## src/rtl/adder_share_arb_pkg.sv

```systemverilog
// Shared types and constants for the adder-sharing arbiter.
// rr_next is a plain round-robin reference used when checking the picker.
package adder_arb_pkg;

  localparam int DW = 64;

  typedef struct packed {
    logic of;
    logic zf;
    logic sf;
  } adder_flags_t;

  // Returns the first valid index strictly after last_ptr, searching circularly; -1 if none.
  function automatic int rr_next(input logic [7:0] valid, input int nreq, input int last_ptr);
    int idx;
    for (int k = 1; k <= nreq; k++) begin
      idx = (last_ptr + k) % nreq;
      if (valid[idx[2:0]]) return idx;
    end
    return -1;
  endfunction

endpackage

```

## src/rtl/adder_share_arb_if.sv

```systemverilog
// Request/response bundle between the requesters, the arbiter and the result consumer.
// The slave modport is the arbiter's view.
interface adder_share_arb_if
  import adder_arb_pkg::*;
#(
  parameter int NREQ = 4,
  parameter int IDW  = $clog2(NREQ)
);

  logic [NREQ-1:0]    req_valid;
  logic [NREQ*DW-1:0] req_a;
  logic [NREQ*DW-1:0] req_b;
  logic [NREQ-1:0]    req_lock;
  logic [NREQ-1:0]    req_ready;
  logic               rsp_valid;
  logic [IDW-1:0]     rsp_id;
  logic [DW-1:0]      rsp_sum;
  logic               rsp_of;
  logic               rsp_zf;
  logic               rsp_sf;
  logic               rsp_ready;

  modport master (
    output req_valid, req_a, req_b, req_lock, rsp_ready,
    input  req_ready, rsp_valid, rsp_id, rsp_sum, rsp_of, rsp_zf, rsp_sf
  );

  modport slave (
    input  req_valid, req_a, req_b, req_lock, rsp_ready,
    output req_ready, rsp_valid, rsp_id, rsp_sum, rsp_of, rsp_zf, rsp_sf
  );

endinterface

```

## src/rtl/adder_share_arb_bit64_adder.sv

```systemverilog
// 64-bit ripple-carry adder exposing the carry into and out of the MSB
// so the caller can derive signed overflow.
module bit64_adder
  import adder_arb_pkg::*;
(
  input  logic [DW-1:0] i_a,
  input  logic [DW-1:0] i_b,
  output logic [DW-1:0] o_sum,
  output logic          o_c_msb_in,
  output logic          o_c_out
);

  always_comb begin
    logic c;
    c          = 1'b0;
    o_sum      = '0;
    o_c_msb_in = 1'b0;
    for (int i = 0; i < DW; i++) begin
      if (i == DW - 1) o_c_msb_in = c;
      o_sum[i] = i_a[i] ^ i_b[i] ^ c;
      c        = (i_a[i] & i_b[i]) | (c & (i_a[i] ^ i_b[i]));
    end
    o_c_out = c;
  end

endmodule

```

## src/rtl/adder_share_arb_rr_picker.sv

```systemverilog
// Combinational round-robin picker: rotate so the search starts after last_ptr,
// priority-encode the lowest set bit, then rotate the index back.
module rr_picker #(
  parameter int NREQ = 4,
  parameter int IDW  = $clog2(NREQ)
) (
  input  logic [NREQ-1:0] i_valid,
  input  logic [IDW-1:0]  i_last_ptr,
  input  logic            i_mask_en,
  input  logic [IDW-1:0]  i_mask_idx,
  output logic [NREQ-1:0] o_grant,
  output logic [IDW-1:0]  o_idx,
  output logic            o_any
);

  logic [NREQ-1:0] w_valid;
  logic [NREQ-1:0] w_rot;
  logic [IDW:0]    w_start;
  logic [IDW:0]    w_off;
  logic [IDW:0]    w_sum;

  // A held lock narrows the candidates to the lock owner alone.
  always_comb begin
    w_valid = i_valid;
    if (i_mask_en) w_valid = i_valid & (NREQ'(1) << i_mask_idx);
  end

  assign w_start = {1'b0, i_last_ptr} + (IDW+1)'(1);
  assign w_rot   = (w_valid >> w_start) | (w_valid << ((IDW+1)'(NREQ) - w_start));

  always_comb begin
    w_off = '0;
    for (int i = NREQ - 1; i >= 0; i--) begin
      if (w_rot[i]) w_off = (IDW+1)'(i);
    end
  end

  assign w_sum   = w_start + w_off;
  assign o_idx   = (w_sum >= (IDW+1)'(NREQ)) ? (w_sum[IDW-1:0] - IDW'(NREQ)) : w_sum[IDW-1:0];
  assign o_any   = |w_valid;
  assign o_grant = o_any ? (NREQ'(1) << o_idx) : '0;

endmodule

```

## src/rtl/adder_share_arb.sv

```systemverilog
// Round-robin arbiter sharing one 64-bit adder, with a single registered response slot.
// Define ADDER_ARB_LOCK_EN to let a requester hold the grant across consecutive adds.
module adder_share_arb
  import adder_arb_pkg::*;
#(
  parameter int NREQ = 4,
  parameter int IDW  = $clog2(NREQ)
) (
  input logic              clk,
  input logic              rst_n,
  adder_share_arb_if.slave io_bus
);

  logic            w_can_issue;
  logic            w_any;
  logic            w_xfer;
  logic            w_mask_en;
  logic [IDW-1:0]  w_mask_idx;
  logic [NREQ-1:0] w_grant;
  logic [IDW-1:0]  w_idx;
  logic [DW-1:0]   w_op_a;
  logic [DW-1:0]   w_op_b;
  logic [DW-1:0]   w_sum;
  logic            w_c_msb_in;
  logic            w_c_out;
  adder_flags_t    w_flags;

  logic            r_rsp_valid;
  logic [IDW-1:0]  r_rsp_id;
  logic [DW-1:0]   r_rsp_sum;
  adder_flags_t    r_flags;
  logic [IDW-1:0]  r_last_ptr;

  assign w_can_issue = !r_rsp_valid || io_bus.rsp_ready;
  assign w_xfer      = w_can_issue && w_any;

  rr_picker #(
    .NREQ (NREQ),
    .IDW  (IDW)
  ) u_picker (
    .i_valid    (io_bus.req_valid),
    .i_last_ptr (r_last_ptr),
    .i_mask_en  (w_mask_en),
    .i_mask_idx (w_mask_idx),
    .o_grant    (w_grant),
    .o_idx      (w_idx),
    .o_any      (w_any)
  );

  assign io_bus.req_ready = w_can_issue ? w_grant : '0;

`ifdef ADDER_ARB_LOCK_EN
  logic           r_locked;
  logic [IDW-1:0] r_lock_owner;

  // The owner releases by issuing without lock, or by withdrawing while the slot could accept.
  always_ff @(posedge clk or negedge rst_n) begin
    if (!rst_n) begin
      r_locked     <= 1'b0;
      r_lock_owner <= '0;
    end else if (w_xfer) begin
      r_locked     <= io_bus.req_lock[w_idx];
      r_lock_owner <= w_idx;
    end else if (r_locked && w_can_issue && !io_bus.req_valid[r_lock_owner]) begin
      r_locked <= 1'b0;
    end
  end

  assign w_mask_en  = r_locked;
  assign w_mask_idx = r_lock_owner;
`else
  assign w_mask_en  = 1'b0;
  assign w_mask_idx = '0;
`endif

  assign w_op_a = io_bus.req_a[{w_idx, {$clog2(DW){1'b0}}} +: DW];
  assign w_op_b = io_bus.req_b[{w_idx, {$clog2(DW){1'b0}}} +: DW];

  bit64_adder u_adder (
    .i_a        (w_op_a),
    .i_b        (w_op_b),
    .o_sum      (w_sum),
    .o_c_msb_in (w_c_msb_in),
    .o_c_out    (w_c_out)
  );

  assign w_flags = '{of: (w_c_msb_in ^ w_c_out), zf: (w_sum == '0), sf: w_sum[DW-1]};

  // A transfer always overwrites the slot, so a drain and a new add in one cycle keep it full.
  always_ff @(posedge clk or negedge rst_n) begin
    if (!rst_n) begin
      r_rsp_valid <= 1'b0;
      r_rsp_id    <= '0;
      r_rsp_sum   <= '0;
      r_flags     <= '0;
      r_last_ptr  <= IDW'(NREQ - 1);
    end else if (w_xfer) begin
      r_rsp_valid <= 1'b1;
      r_rsp_id    <= w_idx;
      r_rsp_sum   <= w_sum;
      r_flags     <= w_flags;
      r_last_ptr  <= w_idx;
    end else if (io_bus.rsp_ready) begin
      r_rsp_valid <= 1'b0;
    end
  end

  assign io_bus.rsp_valid = r_rsp_valid;
  assign io_bus.rsp_id    = r_rsp_id;
  assign io_bus.rsp_sum   = r_rsp_sum;
  assign io_bus.rsp_of    = r_flags.of;
  assign io_bus.rsp_zf    = r_flags.zf;
  assign io_bus.rsp_sf    = r_flags.sf;

endmodule

```

## src/flat_wrapper.sv

```systemverilog
// flat-port wrapper written by rule: the top's interface ports become plain ports
module adder_share_arb_flat import adder_arb_pkg::*;
#(
  parameter int NREQ = 4,
  parameter int IDW  = $clog2(NREQ)
)
  (clk, rst_n, io_bus_req_valid, io_bus_req_a, io_bus_req_b, io_bus_req_lock, io_bus_rsp_ready, io_bus_req_ready, io_bus_rsp_valid, io_bus_rsp_id, io_bus_rsp_sum, io_bus_rsp_of, io_bus_rsp_zf, io_bus_rsp_sf);
  adder_share_arb_if #(.NREQ(NREQ), .IDW(IDW)) io_bus_i ();
  input logic clk;
  input logic rst_n;
  input wire logic [$bits(io_bus_i.req_valid)-1:0] io_bus_req_valid;
  input wire logic [$bits(io_bus_i.req_a)-1:0] io_bus_req_a;
  input wire logic [$bits(io_bus_i.req_b)-1:0] io_bus_req_b;
  input wire logic [$bits(io_bus_i.req_lock)-1:0] io_bus_req_lock;
  input wire logic [$bits(io_bus_i.rsp_ready)-1:0] io_bus_rsp_ready;
  output wire logic [$bits(io_bus_i.req_ready)-1:0] io_bus_req_ready;
  output wire logic [$bits(io_bus_i.rsp_valid)-1:0] io_bus_rsp_valid;
  output wire logic [$bits(io_bus_i.rsp_id)-1:0] io_bus_rsp_id;
  output wire logic [$bits(io_bus_i.rsp_sum)-1:0] io_bus_rsp_sum;
  output wire logic [$bits(io_bus_i.rsp_of)-1:0] io_bus_rsp_of;
  output wire logic [$bits(io_bus_i.rsp_zf)-1:0] io_bus_rsp_zf;
  output wire logic [$bits(io_bus_i.rsp_sf)-1:0] io_bus_rsp_sf;
  assign io_bus_i.req_valid = io_bus_req_valid;
  assign io_bus_i.req_a = io_bus_req_a;
  assign io_bus_i.req_b = io_bus_req_b;
  assign io_bus_i.req_lock = io_bus_req_lock;
  assign io_bus_i.rsp_ready = io_bus_rsp_ready;
  assign io_bus_req_ready = io_bus_i.req_ready;
  assign io_bus_rsp_valid = io_bus_i.rsp_valid;
  assign io_bus_rsp_id = io_bus_i.rsp_id;
  assign io_bus_rsp_sum = io_bus_i.rsp_sum;
  assign io_bus_rsp_of = io_bus_i.rsp_of;
  assign io_bus_rsp_zf = io_bus_i.rsp_zf;
  assign io_bus_rsp_sf = io_bus_i.rsp_sf;
  adder_share_arb #(.NREQ(NREQ), .IDW(IDW)) u_core (.clk(clk), .rst_n(rst_n), .io_bus(io_bus_i));
endmodule
```

## config.mk

```make
export PLATFORM = ihp-sg13g2
export DESIGN_NAME = adder_share_arb_flat
export DESIGN_NICKNAME = d
export VERILOG_FILES = /design/src/rtl/adder_share_arb_pkg.sv /design/src/rtl/adder_share_arb_if.sv /design/src/rtl/adder_share_arb_bit64_adder.sv /design/src/rtl/adder_share_arb_rr_picker.sv /design/src/rtl/adder_share_arb.sv /design/src/flat_wrapper.sv
export SDC_FILE = /design/constraint.sdc
export NUM_CORES = 1
export LEC_CHECK = 0
export ABC_AREA = 0
export BUFFER_PORTS_ARGS = -buffer_cell sg13g2_buf_2
export CAP_MARGIN = 25
export CORE_MARGIN = 20
export CORE_UTILIZATION = 44
export DETAILED_ROUTE_END_ITERATION = 8
export PLACE_DENSITY = 0.89
export RECOVER_POWER = 25
export SETUP_SLACK_MARGIN = 0.05
export SLEW_MARGIN = 5
export SYNTH_ARGS = -nofsm -noshare
export SYNTH_HDL_FRONTEND = slang
export SYNTH_HIERARCHICAL = 1
export SYNTH_SLANG_ARGS = --single-unit
```

## constraint.sdc

```tcl
create_clock -name clk -period 4.3 [get_ports clk]
set_clock_uncertainty 0.05 [all_clocks]
set_input_delay 0.645 -clock clk [delete_from_list [all_inputs] [get_ports clk]]
set_output_delay 0.645 -clock clk [all_outputs]
set_load 0.03 [all_outputs]
```

==> out/metrics.cfg, run 1 <==
[status]
status = finished with violations
violations = fanout limit, setup timing

[timing]
period_minus_slack_ns = 4.73
max_slew_margin_pct = 84.6
fin_crit_sh_pct = 110
setup_tns_ns = -0.776
hold_viol = 0
setup_violations = 3
fmax_mhz = 212
drv_fanout = 1
rsz0062_at_grt = yes
slew_viol_final = 0
worst_pin_slew_ns = 0.386
setup_slack_ns = -0.426

[setup_path]
crit_path_top_delay_cell = mux4_1
required_ns = 4.41
cp-end-kind = flip-flop
cp_num_buf_inv = 27
cp_common_cell = buf_1
path_class = in -> reg
cp-start-kind = primary input
r2r_start = u_core/r_last_ptr[0]$_DFFE_PN1P_
path_max_fanout = 8
r2r-end = u_core/io_bus.rsp_zf$_DFFE_PN0P_
rr_worst_depth = 45
crit_family = buffers and inverters
cp_slowest_stage_delay_ns = 0.21
worstPathArrival_ns = 4.84
startpoint = io_bus_req_valid[0]
ff2ff_setup_slack_ns = -0.36

[place]
pre_cts_slack_ns = -1.00
gp_congestion = 0.656
placed_area_um2 = 25300
port_buffers = 592
dp_hpwl_mm = 60.3

[clocking]
cts_made_buffers = 17
max-clock-path-buffers = 2
clkSlewWorstSetupHoldPaths_ns = 0.03
root_buffer = buf_8
htreeDepth = 4
clock_latency_ns = 0.29
cts_tree = built
clock-sinks = 71
hold_buffers = 0

[floorplanning]
start_util_pct = 45.0
core_um2 = 37900
die_w_um = 237
dieArea_um2 = 56200
n_tap_cell = 0
die_h_um = 237
ios = 597
fp-row-count = 51

[synthesis]
synthCells = 967
ys_seq_elements = 71
ys_warn_count = 6
ys_types = 41
synth_top_area_share_pct = 28.6
ys_seq_area_share_pct = 20.4
netlist_area_um2 = 17100
synth_top_area_cell = mux4_1
syn_area_per_cell_um2 = 17.7
synthTopCellsByArea = mux4_1 29%, dfrbpq_1 20%, xnor2_1 8.2%

[global_route]
grt-ovfl-total = 0
track_usage_pct = 15.5
grt_max_degree = 17
grt_pass1_vias = 12000
antenna_found_initial = 0
grt_pass1_wl_mm = 96.5

[drt]
drtIter0Drc = 1231
drtPass1Iterations = 5
vias = 12700
drc = 0
finalWirelength_mm = 71.7
dr_wl_metal3_mm = 28.1
wl_metal2_mm = 35.9
viasPerCell = 6.24
top_layer_used = Metal5
wire_per_inst_um = 35.1
wl_metal4_mm = 7.79
antenna_left = 0

[layout]
final_nets = 2560
drive_gt1_share_pct = 37.2
fin_util_pct = 72.1
fin_area_um2 = 27400
area_growth_pct = 60.3
diodes = 0

[worst_hold_path]
min_path_type = reg -> reg
worst_hold_path.endpoint = u_core/io_bus.rsp_zf$_DFFE_PN0P_
hold_depth = 2
worstHoldStart = u_core/io_bus.rsp_zf$_DFFE_PN0P_

[job]
drv_cap = 0

## final cells by class
class / count / area (µm²)
inverters: 43 / 241
repair buffers: 1090 / 9940
multi-input cells: 791 / 12700
tie cells: 23 / 167
flip-flops and latches: 71 / 3480
clock buffers: 17 / 749
fillers: 1598 / 10600
clock inverters: 9 / 49.0
## Yosys cell counts (all sizes together)
| library cell | number |
|---|---|
| a21o | 25 |
| a21oi | 54 |
| a221oi | 8 |
| a22oi | 20 |
| and2 | 18 |
| and3 | 7 |
| and4 | 5 |
| buf | 61 |
| dfrbpq | 71 |
| inv | 43 |
| mux2 | 67 |
| mux4 | 128 |
| nand2 | 62 |
| nand2b | 12 |
| nand3 | 24 |
| nand3b | 4 |
| nand4 | 9 |
| nor2 | 65 |
| nor2b | 7 |
| nor3 | 33 |
| nor4 | 25 |
| o21ai | 61 |
| or2 | 19 |
| or3 | 6 |
| or4 | 3 |
| tielo | 1 |
| xnor2 | 96 |
| xor2 | 33 |
## worst max path at each step
| stage | endpoint | cells after the start |
|---|---|---|
| 3_3_place_gp | u_core/io_bus.rsp_zf$_DFFE_PN0P_ | 28 |
| 6_report | u_core/io_bus.rsp_zf$_DFFE_PN0P_ | 44 |
| 2_1_floorplan | u_core/io_bus.rsp_zf$_DFFE_PN0P_ | 28 |
| 5_1_grt | u_core/io_bus.rsp_zf$_DFFE_PN0P_ | 34 |
| 3_5_place_dp | u_core/io_bus.rsp_zf$_DFFE_PN0P_ | 30 |
| 4_1_cts | u_core/io_bus.rsp_zf$_DFFE_PN0P_ | 32 |
## per-layer routing
metal   track usage, %  up-vias
Metal1               -     5977
Metal4            2.73        4
Metal3            21.7      897
Metal2            39.9     5870
Metal5               0        -
## state kept, by name, summed over array words and instances (netlist names)
register / count
u_core/io_bus.rsp_valid: 1
u_core/io_bus.rsp_sf: 1
u_core/io_bus.rsp_sum: 63
u_core/r_last_ptr: 2
u_core/io_bus.rsp_of: 1
u_core/io_bus.rsp_zf: 1
u_core/io_bus.rsp_id: 2
## worst min-delay path: stages, from the launching register on
cell and delay, ns:
dfrbpq_1 0.18, nand2_1 0.04, o21ai_1 0.04
## cell usage in the layout (no fill, tap or decap), types with 29 or more instances in the layout
| master | count |
|---|---|
| mux2_1 | 57 |
| xnor2_1 | 96 |
| buf_2 | 608 |
| buf_1 | 424 |
| buf_8 | 29 |
| dfrbpq_1 | 71 |
| mux4_1 | 128 |
| nor2_1 | 63 |
| o21ai_1 | 61 |
| a21oi_1 | 38 |
| xor2_1 | 33 |
| nand2_1 | 52 |
| inv_1 | 50 |
## kinds of logic (layout without fill, tap and decap cells)
logic type,count (synthesis),count (layout),share of synthesized area [%]
AND/OR/NAND/NOR,299,299,16.1
buffers and inverters,104,1159,6.65
multiplexers,195,195,35.8
other,1,23,0.0425
flip-flops,71,71,20.4
AO/OA/AOI/OAI,168,168,10.0
XOR/XNOR,129,129,11.0
## what timing repair did
item | 4_1_cts | 5_1_grt
pin swaps | 44 | 73
gates resized for setup | 40 | 36
setup endpoints to repair | 5 | 17
cloned | 0 | 0
setup buffers | 52 | 64
## stage by stage
step | instances | hold WS (ns)
final | 2044 | 0.237
after detailed placement | 1915 | 0.228
after global routing | 2044 | 0.249
after floorplan | 989 | 0.231
after CTS | 1991 | 0.236
after global placement | 1915 | 0.223
Power of run 1 is left out: the tool's default activity adds up to more than one toggle a clock period on the data nets, which glitch-free logic cannot reach.
==> run 2, diff against run 1 <==
--- a/config.mk
+++ b/config.mk
@@ -9,11 +9,12 @@
 export BUFFER_PORTS_ARGS = -buffer_cell sg13g2_buf_2
 export CAP_MARGIN = 25
 export CORE_MARGIN = 20
-export CORE_UTILIZATION = 44
+export CORE_UTILIZATION = 49
 export DETAILED_ROUTE_END_ITERATION = 8
-export PLACE_DENSITY = 0.89
+export PLACE_DENSITY = 0.93
 export RECOVER_POWER = 25
 export SETUP_SLACK_MARGIN = 0.05
+export SKIP_LAST_GASP = 1
 export SLEW_MARGIN = 5
 export SYNTH_ARGS = -nofsm -noshare
 export SYNTH_HDL_FRONTEND = slang
==> constraint.sdc (replaced) <==
create_clock -name clk -period 5.25 [get_ports clk]
set_clock_uncertainty 0.05 [all_clocks]
set_input_delay 0.7875 -clock clk [delete_from_list [all_inputs] [get_ports clk]]
set_output_delay 0.7875 -clock clk [all_outputs]
set_load 0.03 [all_outputs]
==> run 2 against run 1 <==
  * The run ends with fanout limit unresolved
  * Critical path type unchanged
  * Final cell count shrank 19%
  * Global-route usage shrank 0.065 points
  * Cell area shrank 14%
  * Via count shrank 15%
==> out/metrics.cfg, run 2 (synthesis gave the netlist of run 1 again) <==
[setup_path]
rr_worst_depth = 32  ; -29%
required_ns = 5.37  ; +0.96 ns
worstPathArrival_ns = 5.16  ; +0.32 ns
cp-start-kind = primary input
ff2ff_setup_slack_ns = 0.34  ; +0.70 ns
cp_slowest_stage_delay_ns = 0.32  ; +0.11 ns
crit_path_top_delay_cell = mux4_1
path_class = in -> reg
cp-end-kind = flip-flop
r2r-end = u_core/io_bus.rsp_zf$_DFFE_PN0P_
startpoint = io_bus_req_valid[3]
cp_common_cell = o21ai_1
crit_end = u_core/io_bus.rsp_zf$_DFFE_PN0P_
path_max_fanout = 8  ; unchanged
r2r_start = u_core/r_last_ptr[0]$_DFFE_PN1P_

[clocking]
cts_tree = built
root_buffer = buf_8
htreeDepth = 4  ; unchanged
clkSlewWorstSetupHoldPaths_ns = 0.03  ; about the same
max-clock-path-buffers = 2  ; unchanged
clock-sinks = 71  ; unchanged
clock_latency_ns = 0.30  ; about the same
cts_made_buffers = 17  ; unchanged

[floorplanning]
n_tap_cell = 0  ; unchanged
fp-row-count = 48  ; -5.9%
start_util_pct = 50.5  ; +5.5 points
die_h_um = 227  ; -4.4%
dieArea_um2 = 51400  ; -8.5%
core_um2 = 33800  ; -11%
ios = 597  ; unchanged
die_w_um = 227  ; -4.4%

[timing]
setup_violations = 0  ; -3
fin_crit_sh_pct = 95.9
fmax_mhz = 199
drv_fanout = 1  ; unchanged
worst_pin_slew_ns = 0.391  ; +0.00534 ns
hold_viol = 0  ; unchanged
max_slew_margin_pct = 84.4  ; -0.21 points
period_minus_slack_ns = 5.03
slew_viol_final = 0  ; unchanged

[layout]
diodes = 0  ; unchanged
area_growth_pct = 38.2
seq_area_um2 = 3480  ; unchanged
nFillCells = 1484  ; -7.1%
drive_gt1_share_pct = 40.8  ; +3.7 points
final_cell_mix = 598 x buf_2, 128 x mux4_1, 96 x xnor2_1
fin_area_um2 = 23600  ; -14%
largest_register_ffs = 63  ; unchanged
final_nets = 2169  ; -15%
multi_input_area_um2 = 12500  ; -1.7%
final_common_cell = buf_2

[job]
drv_cap = 0  ; unchanged

[drt]
drtIter0Drc = 912  ; -26%
antenna_left = 0  ; unchanged
vias = 10900  ; -15%
finalWirelength_mm = 63.1  ; -12%
wire_per_inst_um = 38.2  ; +8.8%
dr_wl_metal3_mm = 26.7  ; -5.0%
drtPass1Iterations = 5  ; unchanged
drc = 0  ; unchanged
wl_metal4_mm = 4.39  ; -44%
viasPerCell = 6.58  ; +5.5%
wl_metal2_mm = 32.0  ; -11%

[place]
dp_hpwl_mm = 54.4  ; -9.7%
port_buffers = 592  ; unchanged
gp_congestion = 0.652  ; -0.61%
placed_area_um2 = 22500  ; -11%

[global_route]
track_usage_pct = 15.5  ; -0.065 points
grt-ovfl-total = 0  ; unchanged
grt_pass1_wl_mm = 87.7  ; -9.1%
grt_max_degree = 17  ; unchanged
grt_pass1_vias = 10600  ; -12%
antenna_found_initial = 0  ; unchanged

[worst_hold_path]
min_path_type = reg -> reg

[status]
status = finished with violations
violations = fanout limit

[run 2: cell types whose count changed in the layout (fill, tap and decap cells not counted), moves of 8 or more]
cell	change
buf_8	-18
a21oi_1	+12
a21oi_2	-12
buf_16	-8
buf_2	-10
buf_4	-13
buf_1	-342
[run 2: final cells by class]
type / count / share of cell area [%]
sequential: 71 / 14.7
inverter: 43 / 1.02
tie: 23 / 0.707
clock inverter: 9 / 0.208
clock buffer: 17 / 3.18
multi-input combinational: 791 / 53.1
timing repair buffer: 699 / 27.1
[run 2: critical path, delay by kind of cell]
family	cells	cell delay [ns]
xor+xnor	2	0.30
simple gates	11	1.59
mux	1	0.32
buf+inv	7	0.83
compound gates	10	1.33
[run 2: how the worst min path moves through the flow]
stage | start | end | slack (ns) | cells past startpoint
finish | u_core/io_bus.rsp_zf$_DFFE_PN0P_ | u_core/io_bus.rsp_zf$_DFFE_PN0P_ | 0.23 | 2
global route | u_core/io_bus.rsp_of$_DFFE_PN0P_ | u_core/io_bus.rsp_of$_DFFE_PN0P_ | 0.25 | 2
CTS | u_core/io_bus.rsp_of$_DFFE_PN0P_ | u_core/io_bus.rsp_of$_DFFE_PN0P_ | 0.24 | 2
detailed placement | u_core/io_bus.rsp_of$_DFFE_PN0P_ | u_core/io_bus.rsp_of$_DFFE_PN0P_ | 0.23 | 2
global placement | u_core/io_bus.rsp_of$_DFFE_PN0P_ | u_core/io_bus.rsp_of$_DFFE_PN0P_ | 0.22 | 2
floorplan | u_core/r_last_ptr[0]$_DFFE_PN1P_ | u_core/r_last_ptr[0]$_DFFE_PN1P_ | 0.23 | 2
[run 2: layer usage]
layer	track usage, %	up-vias	share of wire, %
Metal1	-	5178	-
Metal4	0.977	9	7.0
Metal2	39.6	5007	51
Metal5	0	-	0.10
Metal3	23.2	684	42
[run 2: through the flow]
step | instances | utilization [%] | hold slack (ns) | setup TNS [ns] | worst slack (ns)
floorplan | 989 | - | 0.231 | 0 | 0.758
CTS | 1630 | 69.1 | 0.235 | 0 | 0.0639
finish | 1653 | 69.8 | 0.234 | 0 | 0.216
global route | 1653 | 69.8 | 0.246 | -0.0431 | -0.0431
global placement | 1603 | 66.7 | 0.222 | -0.0342 | -0.0342
detailed placement | 1604 | 66.7 | 0.227 | -0.239 | -0.239
[run 2: what timing repair did]
action	4_1_cts	5_1_grt
setup buffers	0	23
hold buffers	0	0
setup endpoints to repair	1	1
gates resized for setup	2	21
pin swaps	0	20
Power of run 2 is left out for the same reason.
==> run 3, diff against run 2 <==
--- a/config.mk
+++ b/config.mk
@@ -8,6 +8,7 @@
 export ABC_AREA = 0
 export BUFFER_PORTS_ARGS = -buffer_cell sg13g2_buf_2
 export CAP_MARGIN = 25
+export CORE_ASPECT_RATIO = 0.8
 export CORE_MARGIN = 20
 export CORE_UTILIZATION = 49
 export DETAILED_ROUTE_END_ITERATION = 8
==> run 3 against run 2 <==
  * The flow still finishes with violations (fanout limit)
  * Core utilization down 0.094 points
  * Wire length grew 2.6%
  * Clock-buffer cell count stayed put
  * Critical path type unchanged
  * Critical endpoint unchanged
  * Highest routed layer unchanged
==> out/metrics.cfg, run 3 (synthesis gave the netlist of run 1 again) <==
[drt]
wl_metal2_mm = 31.5  ; -1.5%
viasPerCell = 6.71  ; +1.9%
finalWirelength_mm = 64.7  ; +2.6%
dr_wl_metal3_mm = 28.1  ; +5.3%
wire_per_inst_um = 39.3  ; +3.0%
wl_metal4_mm = 5.15  ; +17%
drtPass1Iterations = 5  ; unchanged
vias = 11000  ; +1.5%
top_layer_used = Metal5
drc = 0  ; unchanged
drtIter0Drc = 1045  ; +15%
antenna_left = 0  ; unchanged

[layout]
largest_register_ffs = 63  ; unchanged
final_nets = 2162  ; -0.32%
diodes = 0  ; unchanged
final_cells = 1646  ; -0.42%
final_common_cell = buf_2
area_growth_pct = 38.3  ; about the same
drive_gt1_share_pct = 41.7  ; +0.84 points
nFillCells = 1484  ; unchanged
final_cell_mix = 605 x buf_2, 128 x mux4_1, 96 x xnor2_1

[worst_hold_path]
min_path_type = reg -> reg

[setup_path]
worstPathArrival_ns = 5.16  ; about the same
cp-end-kind = flip-flop
required_ns = 5.37  ; about the same
path_class = in -> reg
path_max_fanout = 8  ; unchanged
cp-start-kind = primary input

[timing]
slew_viol_final = 0  ; unchanged
max_slew_margin_pct = 83.9  ; -0.46 points
worst_pin_slew_ns = 0.403  ; +0.0116 ns
setup_tns_ns = 0  ; unchanged
drv_fanout = 1  ; unchanged
period_minus_slack_ns = 5.05  ; +0.0116 ns
fmax_mhz = 198  ; -0.23%
setup_violations = 0  ; unchanged
setup_slack_ns = 0.204  ; -0.0116 ns
hold_viol = 0  ; unchanged
fin_crit_sh_pct = 96.1  ; +0.22 points

[global_route]
grt-ovfl-total = 0  ; unchanged
antenna_found_initial = 0  ; unchanged
grt_pass1_wl_mm = 88.9  ; +1.3%
grt_max_degree = 17  ; unchanged
grt_pass1_vias = 10700  ; +0.87%
track_usage_pct = 15.7  ; +0.28 points

[floorplanning]
core_um2 = 33900  ; +0.20%
start_util_pct = 50.4  ; -0.10 points
fp-row-count = 43  ; -10%
n_tap_cell = 0  ; unchanged
die_h_um = 207  ; -8.7%
ios = 597  ; unchanged
die_w_um = 249  ; +9.7%
dieArea_um2 = 51500  ; +0.18%

[place]
dp_hpwl_mm = 57.1  ; +5.0%
gp_congestion = 0.692  ; +6.1%
dp_cells = 1606  ; +0.12%
pre_cts_slack_ns = -0.371  ; -0.131 ns
port_buffers = 592  ; unchanged

[clocking]
clock_latency_ns = 0.30  ; about the same
htreeDepth = 4  ; unchanged
max-clock-path-buffers = 2  ; unchanged
hold_buffers = 0  ; unchanged
clkSlewWorstSetupHoldPaths_ns = 0.03  ; about the same
cts_made_buffers = 17  ; unchanged
cts_tree = built
clock-sinks = 71  ; unchanged
root_buffer = buf_8

[job]
drv_cap = 0  ; unchanged

[status]
status = finished with violations
violations = fanout limit

## run 3: critical path, stage by stage
cell	delay, ns
buf_1	0.09
and2_1	0.09
o21ai_1	0.21
nand2_2	0.09
nor3_1	0.14
or3_1	0.13
xor2_1	0.18
inv_2	0.11
buf_8	0.11
buf_2	0.16
mux4_1	0.30
nor2_1	0.08
or3_1	0.18
a221oi_1	0.26
or4_1	0.19
and4_1	0.19
nand2_1	0.13
and3_1	0.18
o21ai_1	0.12
nand4_1	0.23
a21oi_2	0.20
nand2b_1	0.12
and2_1	0.12
xnor2_1	0.13
nor4_2	0.17
nand4_1	0.19
or4_1	0.21
o21ai_1	0.08
## run 3: path summary, 6_finish.rpt
path | from | to | slack, ns | depth (start not counted)
worst max-delay path | io_bus_req_valid[0] | u_core/io_bus.rsp_zf$_DFFE_PN0P_ | 0.20 | 28
worst min-delay path | u_core/io_bus.rsp_zf$_DFFE_PN0P_ | u_core/io_bus.rsp_zf$_DFFE_PN0P_ | 0.24 | 2
worst max register to register | u_core/r_last_ptr[0]$_DFFE_PN1P_ | u_core/io_bus.rsp_zf$_DFFE_PN0P_ | 0.30 | 31
worst min register to register | u_core/io_bus.rsp_zf$_DFFE_PN0P_ | u_core/io_bus.rsp_zf$_DFFE_PN0P_ | 0.24 | 2
max in group asynchronous | rst_n | u_core/io_bus.rsp_sum[50]$_DFFE_PN0P_ | 3.52 | 4
min in group asynchronous | rst_n | u_core/io_bus.rsp_sum[27]$_DFFE_PN0P_ | 0.80 | 1
## run 3: metal layers
layer	track usage (%)	vias up
Metal1	-	5160
Metal5	0	-
Metal4	1.49	4
Metal3	24.6	698
Metal2	38.7	5179
## run 3: through the flow
| stage | utilization (%) | hold WS, ns | instance area [µm²] |
|---|---|---|---|
| floorplan | - | 0.231 | 17200 |
| CTS | 69.2 | 0.237 | 23400 |
| global route | 69.7 | 0.254 | 23600 |
| global placement | 66.8 | 0.227 | 22600 |
| detailed placement | 66.8 | 0.228 | 22600 |
| finish | 69.7 | 0.235 | 23600 |
## run 3: cell type report
class	instances	area (µm²)	share of cell area (%)
multi-input combinational	791	12500	53.1
timing repair buffer	692	6400	27.1
sequential	71	3480	14.7
clock buffer	17	749	3.17
inverter	43	238	1.01
tie	23	167	0.707
clock inverter	9	49.0	0.207
## run 3: what timing repair did
item	4_1_cts	5_1_grt
endpoints found under the hold margin	0	0
resized for setup	1	12
setup endpoints to repair	1	1
pin swaps	2	12
setup buffers	2	12
Power of run 3 is left out for the same reason.
